==> src/rtl/instruction_fetch.sv <==
// rtl/instruction_fetch.sv - PC owner, 1-cycle imem requester and {pc, inst} prefetch FIFO
module instruction_fetch #(
   parameter int                    ADDR_WIDTH = 32,
   parameter logic [ADDR_WIDTH-1:0] RESET_PC   = '0,
   parameter int                    FIFO_DEPTH = 2
) (
   input  logic                  Clock,
   input  logic                  Reset,
   output logic                  imem_req,
   output logic [ADDR_WIDTH-1:0] imem_addr,
   input  logic [31:0]           imem_data,
   input  logic                  redirect,
   input  logic [ADDR_WIDTH-1:0] redirect_pc,
   output logic                  inst_valid,
   output logic [31:0]           inst,
   output logic [ADDR_WIDTH-1:0] inst_pc,
   input  logic                  inst_ready
);
   localparam int PW = $clog2(FIFO_DEPTH);
   localparam int CW = PW + 1;

   logic [ADDR_WIDTH-1:0] r_fifo_pc   [FIFO_DEPTH];
   logic [31:0]           r_fifo_inst [FIFO_DEPTH];
   logic [PW-1:0]         r_rd_ptr, r_wr_ptr;
   logic [CW-1:0]         r_count;
   logic [ADDR_WIDTH-1:0] r_fetch_pc, r_req_pc, r_inst_pc;
   logic [31:0]           r_inst;
   logic                  r_inflight;

   logic                  w_valid, w_pop, w_push, w_room, w_issue;
   logic [CW:0]           w_occ;
   logic [CW-1:0]         w_cnt_after_pop;
   logic [PW-1:0]         w_rd_ptr_nxt;
   logic                  w_unused_bits;

   assign w_valid         = (r_count != '0);
   assign w_pop           = w_valid & inst_ready & ~redirect;
   assign w_push          = r_inflight & ~redirect;
   assign w_occ           = {1'b0, r_count} + {{CW{1'b0}}, r_inflight};
   assign w_room          = (w_occ < (CW+1)'(FIFO_DEPTH));
   assign w_issue         = ~Reset & ~redirect & (w_room | w_pop);
   assign w_cnt_after_pop = w_pop ? r_count - CW'(1) : r_count;
   assign w_rd_ptr_nxt    = w_pop ? r_rd_ptr + PW'(1) : r_rd_ptr;
   assign w_unused_bits   = ^redirect_pc[1:0];

   assign imem_req   = w_issue;
   assign imem_addr  = r_fetch_pc;
   assign inst_valid = w_valid & ~Reset;
   assign inst       = r_inst;
   assign inst_pc    = r_inst_pc;

   always_ff @(posedge Clock) begin
      if (Reset) begin
         r_fetch_pc <= RESET_PC;
         r_req_pc   <= '0;
         r_inflight <= 1'b0;
         r_count    <= '0;
         r_rd_ptr   <= '0;
         r_wr_ptr   <= '0;
         r_inst     <= '0;
         r_inst_pc  <= '0;
         for (int i = 0; i < FIFO_DEPTH; i++) begin
            r_fifo_pc[i]   <= '0;
            r_fifo_inst[i] <= '0;
         end
      end else if (redirect) begin
         // wrong-path entries and the in-flight response are dropped; head fields hold
         r_fetch_pc <= {redirect_pc[ADDR_WIDTH-1:2], 2'b00};
         r_inflight <= 1'b0;
         r_count    <= '0;
         r_rd_ptr   <= '0;
         r_wr_ptr   <= '0;
      end else begin
         r_inflight <= w_issue;
         if (w_issue) begin
            r_req_pc   <= r_fetch_pc;
            r_fetch_pc <= r_fetch_pc + ADDR_WIDTH'(4);
         end
         if (w_push) begin
            r_fifo_pc[r_wr_ptr]   <= r_req_pc;
            r_fifo_inst[r_wr_ptr] <= imem_data;
            r_wr_ptr              <= r_wr_ptr + PW'(1);
         end
         r_rd_ptr <= w_rd_ptr_nxt;
         r_count  <= w_push ? w_cnt_after_pop + CW'(1) : w_cnt_after_pop;
         // head registers track the next head; a push into an empty FIFO bypasses storage
         if (w_cnt_after_pop != '0) begin
            r_inst    <= r_fifo_inst[w_rd_ptr_nxt];
            r_inst_pc <= r_fifo_pc[w_rd_ptr_nxt];
         end else if (w_push) begin
            r_inst    <= imem_data;
            r_inst_pc <= r_req_pc;
         end
      end
   end
endmodule
==> config.mk <==
export PLATFORM = asap7
export DESIGN_NAME = instruction_fetch
export DESIGN_NICKNAME = d
export VERILOG_FILES = /design/src/rtl/instruction_fetch.sv
export SDC_FILE = /design/constraint.sdc
export NUM_CORES = 1
export LEC_CHECK = 0
export ABC_CLOCK_PERIOD_IN_PS = 940
export BUFFER_PORTS_ARGS = -buffer_cell BUFx2_ASAP7_75t_R
export CORE_MARGIN = 2.5
export CORE_UTILIZATION = 64
export CORNER = WC
export DETAILED_ROUTE_END_ITERATION = 8
export PLACE_DENSITY = 0.88
export SYNTH_ARGS = -nofsm -noshare
export SYNTH_HDL_FRONTEND = slang
export SYNTH_SLANG_ARGS = --single-unit
==> constraint.sdc <==
# times in ps, capacitances in fF
create_clock -name Clock -period 940 [get_ports Clock]
set_input_delay 47 -clock Clock [delete_from_list [all_inputs] [get_ports Clock]]
set_output_delay 47 -clock Clock [all_outputs]
set_load 1 [all_outputs]
# Word-level counts from Yosys, hierarchy flattened

Memories as Yosys holds them, arrays and structs flattened.
Index checks and enable logic that the tools add are counted.

Memory bits (writable): 128
Memories kept: 2
Bits in read-only memories: 0
Latch bits: 0
Input port bits: 68
Output and inout port bits: 98
Logic and storage cells: 57
Register bits: 133

Memory list:

| name        | depth | bits a word | read ports | clocked after memory_dff | write ports | line | RTL |
|---|---|---|---|---|---|---|---|
| r_fifo_inst | 2     | 32          | 1          | 0                        | 2           | 23   | `logic [31:0] r_fifo_inst [FIFO_DEPTH];` |
| r_fifo_pc   | 2     | 32          | 1          | 0                        | 2           | 22   | `logic [ADDR_WIDTH-1:0] r_fifo_pc [FIFO_DEPTH];` |

Reductions and logical operators: 9
Multiplexer cells: 21
Div/mod/pow operators: 0
Multipliers: 0
Add/sub/neg operators: 6
Bitwise operators: 9
Equal/unequal tests: 0
Shift-type cells: 0
Order comparisons: 1

Operators by type and width:

| cell                  | count |
|---|---|
| $mux 32               | 8 |
| $reduce_or 32->1      | 2 |
| $add 32x3->32 const B | 1 |
| $mux 1                | 11 |
| $reduce_bool 2->1     | 4 |
| $and 1x1->1           | 6 |
| $mux 2                | 2 |
| $reduce_and 2->1      | 2 |
| $add 2x1->3           | 1 |
| $lt 3x2->1 const B    | 1 |
| $add 1x1->1 const B   | 2 |
| $add 2x1->2 const B   | 1 |
| $not 1->1             | 2 |
| $reduce_or 2->1       | 1 |
| $sub 2x1->2 const B   | 1 |
| $or 1x1->1            | 1 |

# Longest topological paths before layout

Gate-level depths: netlist (run 1).

Word-level depth: 8
Mapped depth: 9
Gate-level depth less buffers: 6

# Worst setup path after synthesis (run 1)

OpenSTA, ideal clock, no wires.

Kind: register to register
Start point: register r_fetch_pc[3], in the netlist imem_addr[3]
End point: register r_fetch_pc[26], in the netlist imem_addr[26]
Cell stages (with the launch flop): 8
Setup time: 9.8 ps
Arrival: 450.9 ps
Data required time: 930.2 ps
Path buffers: 2
Slack: 479.2 ps
Period minus slack after synthesis: 460.8 ps
Path through: DFFHQNx1 -> BUFx6f -> OR5x1 -> BUFx6f -> OR3x2 -> OR4x1 -> OA211x2 -> OA31x2

Cells in the longest elaborated chain, start to end: 3

RTL lines:

| element                  | line | RTL |
|---|---|---|
| start: declaration       | 26   | `logic [ADDR_WIDTH-1:0] r_fetch_pc, r_req_pc, r_inst_pc;` |
| start signal: assignment | 68   | `r_fetch_pc <= {redirect_pc[ADDR_WIDTH-1:2], 2'b00};` |
| start signal: assignment | 77   | `r_fetch_pc <= r_fetch_pc + ADDR_WIDTH'(4);` |
| $add 32x3->32            | 77   |  |
| $mux 32                  | 75   | `if (w_issue) begin` |
| $mux 32                  | 66   | `end else if (redirect) begin` |

Every way passes these cells. The select of a mux whose other input is x is not followed.
A chain may end at the register's enable or synchronous reset.

# Final worst setup path (run 1)

Start point: register r_count[0]
End point: output port imem_req

Cells in the longest elaborated chain, start to end: 5
Elaborated cells on any way between the ends: 7
Classes of those cells: add/sub: 1; order compare: 1; bitwise: 4; reduce/logical: 1

RTL lines:

| element                                             | line | RTL |
|---|---|---|
| start: declaration                                  | 25   | `logic [CW-1:0] r_count;` |
| start signal: assignment                            | 85   | `r_count <= w_push ? w_cnt_after_pop + CW'(1) : w_cnt_after_pop;` |
| branches (longest 3 deep; another with $add 2x1->3) | n/a  |  |
| $or 1x1->1 *                                        | 41   | `assign w_issue = ~Reset & ~redirect & (w_room \| w_pop);` |
| $and 1x1->1 *                                       | 41   |  |
| end: declaration                                    | 9    | `output logic imem_req,` |

Mark *: on every way between the ends.

==> results of run 1 <==
[Yosys cell counts, types with 8 or more instances]
cell type	instances
DFFHQNx1	251
AND2x2	18
OAI21x1	68
AO32x1	54
INVx1	170
AO21x1	76
BUFx2	222
AND3x1	67
AOI21x1	8
OA211x2	90
OAI22x1	31
BUFx3	17
OR4x1	10
OR3x1	44
AOI211x1	63
NAND2x1	95
NOR2x1	18
OA21x2	66
[per-stage QoR]
stage / area (µm²) / utilization [%] / worst slack, ps / hold WS [ps] / power (µW)
finish: 201.9 / 73.00 / 150.2 / 7.484 / 554.1
global route: 201.9 / 73.00 / 114.3 / 1.856 / 567.7
CTS: 201.7 / 72.92 / 147.9 / 0.2144 / 553.6
detailed placement: 179.9 / 65.03 / 198.7 / 81.63 / 342.0
global placement: 179.9 / 65.03 / 203.2 / 80.78 / 341.1
floorplan: 181.9 / - / 479.2 / 56.58 / 332.9
[report_power, final]
part	total [µW]	internal (µW)	switching (µW)
sequential	274	263	10.5
clock	210	121	88.2
combinational	70.7	35.9	33.0
[worst max-delay path: cells and delay by family, from the launching register on]
kind / cells / cell delay, ps
AO/OA/AOI/OAI: 2 / 169
buffers and inverters: 3 / 294
flip-flops: 1 / 122
[final cells by class]
class / count / area share [%]
Timing Repair Buffer: 369 / 13.51
Sequential cell: 251 / 36.25
Tie cell: 4 / 0.08665
Multi-Input combinational cell: 746 / 40.66
Inverter: 171 / 3.748
Clock buffer: 55 / 3.950
Tap cell: 122 / 1.762
Clock inverter: 1 / 0.03610
[cell families after synthesis]
| group | after synthesis |
|---|---|
| and+or+nand+nor | 272 |
| DFF | 251 |
| buffers and inverters | 420 |
| xor gates and xnor gates | 8 |
| other | 1 |
| AOI/OAI and AO/OA | 466 |
[cells in the final DEF, fill, tap and decap left out, types with 2 or more instances in the layout]
| cell type | count |
|---|---|
| AND2x2 | 18 |
| AND3x1 | 67 |
| AND4x1 | 2 |
| AO21x1 | 76 |
| AO22x1 | 5 |
| AO31x2 | 2 |
| AO32x1 | 54 |
| AOI211x1 | 63 |
| AOI21x1 | 8 |
| BUFx2 | 368 |
| BUFx3 | 4 |
| BUFx4 | 4 |
| BUFx4f | 12 |
| BUFx5 | 5 |
| BUFx8 | 28 |
| DFFHQNx1 | 251 |
| INVx1 | 169 |
| INVx4 | 2 |
| NAND2x1 | 95 |
| NOR2x1 | 18 |
| NOR3x1 | 2 |
| OA211x2 | 90 |
| OA21x2 | 66 |
| OA31x2 | 2 |
| OAI21x1 | 68 |
| OAI22x1 | 31 |
| OR2x2 | 4 |
| OR3x1 | 44 |
| OR4x1 | 10 |
| OR4x2 | 3 |
| OR5x1 | 4 |
| OR5x2 | 2 |
| TIELOx1 | 4 |
| XNOR2x2 | 7 |
[path summary, 6_finish.rpt]
path | start | endpoint | slack (ps) | depth (start not counted)
max | r_count[0] | imem_req | 150 | 5
min | inst_ready | r_count[1] | 7 | 5
max reg2reg | r_count[0] | imem_addr[13] | 262 | 7
min reg2reg | r_req_pc[21] | r_fifo_pc[1][21] | 75 | 1
[layer usage]
metal  GRT usage (%)  vias up
M3             20.42      983
M7                 0        -
M5             2.322        0
M4             3.551      149
M2             21.71     7010
M6                 0        0
M1                 -     5090
[repair_timing]
item                       CTS  global route
hold buffers               189             3
setup endpoints to repair    0             0
hold endpoints to repair   127             3
[registers in the layout, indices dropped and copies added (netlist names)]
name and cells:
r_fifo_inst 64, r_fifo_pc 60, inst 32, imem_addr 30, inst_pc 30, r_req_pc 30
r_count 2, r_inflight 1, r_rd_ptr 1, r_wr_ptr 1
==> flow_metrics.tcl, run 1 <==
set metrics [dict create \
    synth_ff_type "DFFHQNx1" \
    syn_avg_cell_area_um2 0.1282 \
    cp_data_required_time_ps 893 \
    die-height_um 21.85 \
    period_minus_slack_ps 789.8 \
    clk_latency_ps 149 \
    synth_top_area_share_pct 40.27 \
    fillers 1213 \
    path_cells "OA21x2, OAI21x1, INVx4, BUFx2, BUFx2" \
    maxSlewHeadroom_pct 14.59 \
    grt_start_max_net_pins 109 \
    synth_xor_area_share_pct 0.7139 \
    nNetsFinal 1641 \
    syn2layout_area_growth_pct 11.09 \
    rsz0062_at_grt "no" \
    slew_violations 0 \
    cts_tree "built" \
    postCtsSetupBuffers 0 \
    synth_comb_area_leader "compound AO/OA/AOI/OAI gates" \
    finClkSkew_ps 11.53 \
    synth_cells 1418 \
    clk_pin_slew_ps 24 \
    cp_common_cell "BUFx2" \
    synth_cell_types 38 \
    wl_m3_mm 2.015 \
    cts_buffers 30 \
    syn-cell-area_um2 181.8 \
    endpoint_kind "output port" \
    cts-htree-levels 1 \
    fp.dieArea_um2 477.5 \
    ys_ff_latch 251 \
    synthArstFlopShare_pct 0 \
    cts.sinks 251 \
    outcome "complete, no violations" \
    post_cts_resized 0 \
    fin_crit_sh_pct 84.02 \
    final.setup.tns_ps 0 \
    clk_path_buf_depth 3 \
    initial_utilization_pct 65.71 \
    ioPinCount 166 \
    worstSetupPathType "reg2out" \
    num_vias 13230 \
    crit_arrival_ps 743 \
    post-dp-hpwl_mm 2.504 \
    gr-total-overflow 0 \
    routed_wirelength_mm 4.090 \
    final_cells 1719 \
    synth_adder_area_share_pct 0 \
    min-delay-path-class "in2reg" \
    synthTopCellsByArea "DFFHQNx1 (40%), BUFx2 (8.9%), AOI211x1 (6.1%)" \
    clock-root-buffer "BUFx4" \
    wl_m4_um 571 \
    io_buffers 159 \
    dr.pass1.iters 4 \
    tightestPinTransition_ps 273.3 \
    routed_wire_length_per_instance_um 2.379 \
    start_kind "flop" \
    p_leak_uw 2.550 \
    yosysSeqAreaShare_pct 40.27 \
    viasPerCell 7.697 \
    drt-initial-drc-count 487 \
    antenna_left 0 \
    cp_max_fo 64 \
    core-area_um2 276.6 \
    synth.largest_area_cell "DFFHQNx1" \
    highest_layer "M5" \
    drive_above_1_share_pct 39.07 \
    grtUsageTotal_pct 9.903 \
    drv_cap 0 \
    cpPeakStageDelay_ps 140 \
    dp.cells 1471 \
    ir_worst_vdd_mv 1.253 \
    yosys.area_share.simple_pct 13.48 \
    setup_viol 0 \
    multi_input_area_um2 82.10 \
    finalHoldViolations 0 \
    drcViolationCount 0 \
    die_x_um 21.85 \
    ff_latch_area_um2 73.19 \
    num_rows 61 \
    grt_pass1_vias 12190 \
    power_density_mw_per_mm2 2744 \
    grt_pass1_wl_mm 6.329 \
    timing.fmax_mhz 1266 \
    m2_length_mm 1.366 \
    place_congestion 0.5395 \
    n_antenna_cell 0 \
    synth-compound-area-share_pct 30.97 \
    critical-path-slowest-cell "INVx4" \
    yosys_warnings 1 \
]
(Power assumes the default switching activity.)
==> inputs of run 2 (changes only) <==
ABC_CLOCK_PERIOD_IN_PS = 740   (was 940)
CORE_UTILIZATION = 59   (was 64)
PLACE_DENSITY = 0.82   (was 0.88)
clock period = 740 ps   (was 940 ps; I/O delays follow)
==> run 2 against run 1 <==
  * Global-route usage fell by 0.51 points
  * Combinational power is 29% higher
  * Final area is 1.2% higher
  * Clock skew up 1.0 ps
  * Clock power grew 19%
  * Highest routed layer unchanged
  * Core utilization is 5.4 points lower
  * Clock-buffer cell count fell by 3
  * Register-to-register slack got worse by 61 ps
  * Via count grew 0.48%
  * Sequential power is 27% higher
==> flow_metrics.tcl, run 2 (same netlist as run 1, synthesis figures left out) <==
set metrics [dict create \
    outcome "complete, no violations" \
    cp_max_fo 54 \
    finClkSkew_ps 12.53 \
    power_density_mw_per_mm2 3370 \
    min-delay-path-class "in2reg" \
    worstSetupPathType "reg2out" \
    final_cells 1759 \
    slew_violations 0 \
    grtUsageTotal_pct 9.394 \
    p_leak_uw 2.589 \
    largest_reg_flops 64 \
    critical-path-slowest-cell "DFFHQNx1" \
    cts.sinks 251 \
    fin_util_pct 67.59 \
    dp.cells 1486 \
    fillers 1451 \
    path_cells "OA21x2, OAI21x1, INVx4, BUFx2, BUFx2" \
    num_vias 13300 \
    finalPower_uw 688.7 \
    die-height_um 22.55 \
    drt-initial-drc-count 332 \
    drv_cap 0 \
    drcViolationCount 0 \
    path_buf_inv 3 \
    layout_commonest_cell "BUFx2" \
    gr-total-overflow 0 \
    path_delay_family "buffers and inverters" \
    period_minus_slack_ps 613.8 \
    nNetsFinal 1679 \
    ioPinCount 166 \
    clk_pin_slew_ps 25 \
    post-dp-hpwl_mm 2.548 \
    fp.dieArea_um2 508.5 \
    holdWs_ps 6.683 \
    cp_data_required_time_ps 703 \
    io_buffers 159 \
    num_rows 64 \
    clock-root-buffer "BUFx4" \
    grt_pass1_wl_mm 6.344 \
    endpoint_kind "output port" \
    syn2layout_area_growth_pct 12.43 \
    mostFrequentLayoutCells "BUFx2 (402), DFFHQNx1 (251), INVx1 (169)" \
    start_kind "flop" \
    routed_wirelength_mm 4.159 \
    final.setup.tns_ps 0 \
    maxSlewHeadroom_pct 21.33 \
    ir_worst_vdd_mv 1.375 \
    clk_latency_ps 149 \
    cp_common_cell "BUFx2" \
    core-area_um2 302.3 \
    drive_above_1_share_pct 40.34 \
    die_x_um 22.55 \
    clk_path_buf_depth 3 \
    cts-htree-levels 1 \
    viasPerCell 7.558 \
    cts_tree "built" \
    grt_pass1_vias 12160 \
    tightestPinTransition_ps 251.7 \
    setup_viol 0 \
    regMostFlops "r_fifo_inst" \
    crit_arrival_ps 577 \
    antenna_left 0 \
    cts_buffers 30 \
    cpPeakStageDelay_ps 124 \
    n_antenna_cell 0 \
    fin_crit_sh_pct 82.95 \
    grt_start_max_net_pins 93 \
    finalHoldViolations 0 \
    rsz0062_at_grt "no" \
    routed_wire_length_per_instance_um 2.364 \
    timing.fmax_mhz 1629 \
    initial_utilization_pct 60.12 \
    dr.pass1.iters 4 \
    place_congestion 0.5427 \
]
==> run 2: power breakdown <==
group,internal (µW),switching [µW],total [µW]
combinational,46.7,42.7,91.2
sequential,334,13.4,348
clock,142,108,250
==> run 2: what timing repair did <==
item	CTS	global route
setup buffers	0	0
endpoints found under the hold margin	140	19
gates resized for setup	0	0
hold buffers	202	19
==> run 2: worst register-to-register path: stages (launching register included) <==
cell,delay (ps)
DFFHQNx1,121
AO21x1,49
AO31x2,122
BUFx5,131
AO21x1,53
OA211x2,37
==> run 2: per-stage QoR <==
stage          cell area, µm²  setup slack [ps]
2_1_floorplan           181.9             279.2
3_3_place_gp            180.9             152.9
3_5_place_dp            180.9             153.4
4_1_cts                 203.0             124.3
5_1_grt                 204.4             93.19
6_report                204.4             126.2
==> run 2: worst paths after layout <==
kind / from / endpoint / slack, ps / cells after the start
worst max-delay path: r_count[1] / imem_req / 126 / 5
worst min register to register: r_req_pc[13] / r_fifo_pc[1][13] / 78 / 1
worst min-delay path: redirect_pc[15] / imem_addr[15] / 7 / 6
worst max register to register: r_count[0] / inst_pc[6] / 201 / 5
==> run 2: layout make-up <==
cell class / instances / area (µm²) / area share (%)
inverter: 171 / 7.567 / 3.703
sequential: 251 / 73.19 / 35.82
multi-input combinational: 746 / 82.10 / 40.18
tie: 4 / 0.1750 / 0.08562
tap: 128 / 3.732 / 1.826
timing repair buffer: 407 / 30.24 / 14.80
clock buffer: 52 / 7.348 / 3.596
==> run 2: layer usage <==
| layer | vias to the layer above | wire, µm | GRT usage (%) |
|---|---|---|---|
| M7 | - | 0 | 0 |
| M2 | 7087 | 1444 | 20.97 |
| M1 | 5161 | - | - |
| M4 | 142 | 520 | 2.961 |
| M6 | 0 | 0 | 0 |
| M5 | 0 | 157 | 2.339 |
| M3 | 905 | 2037 | 19.18 |
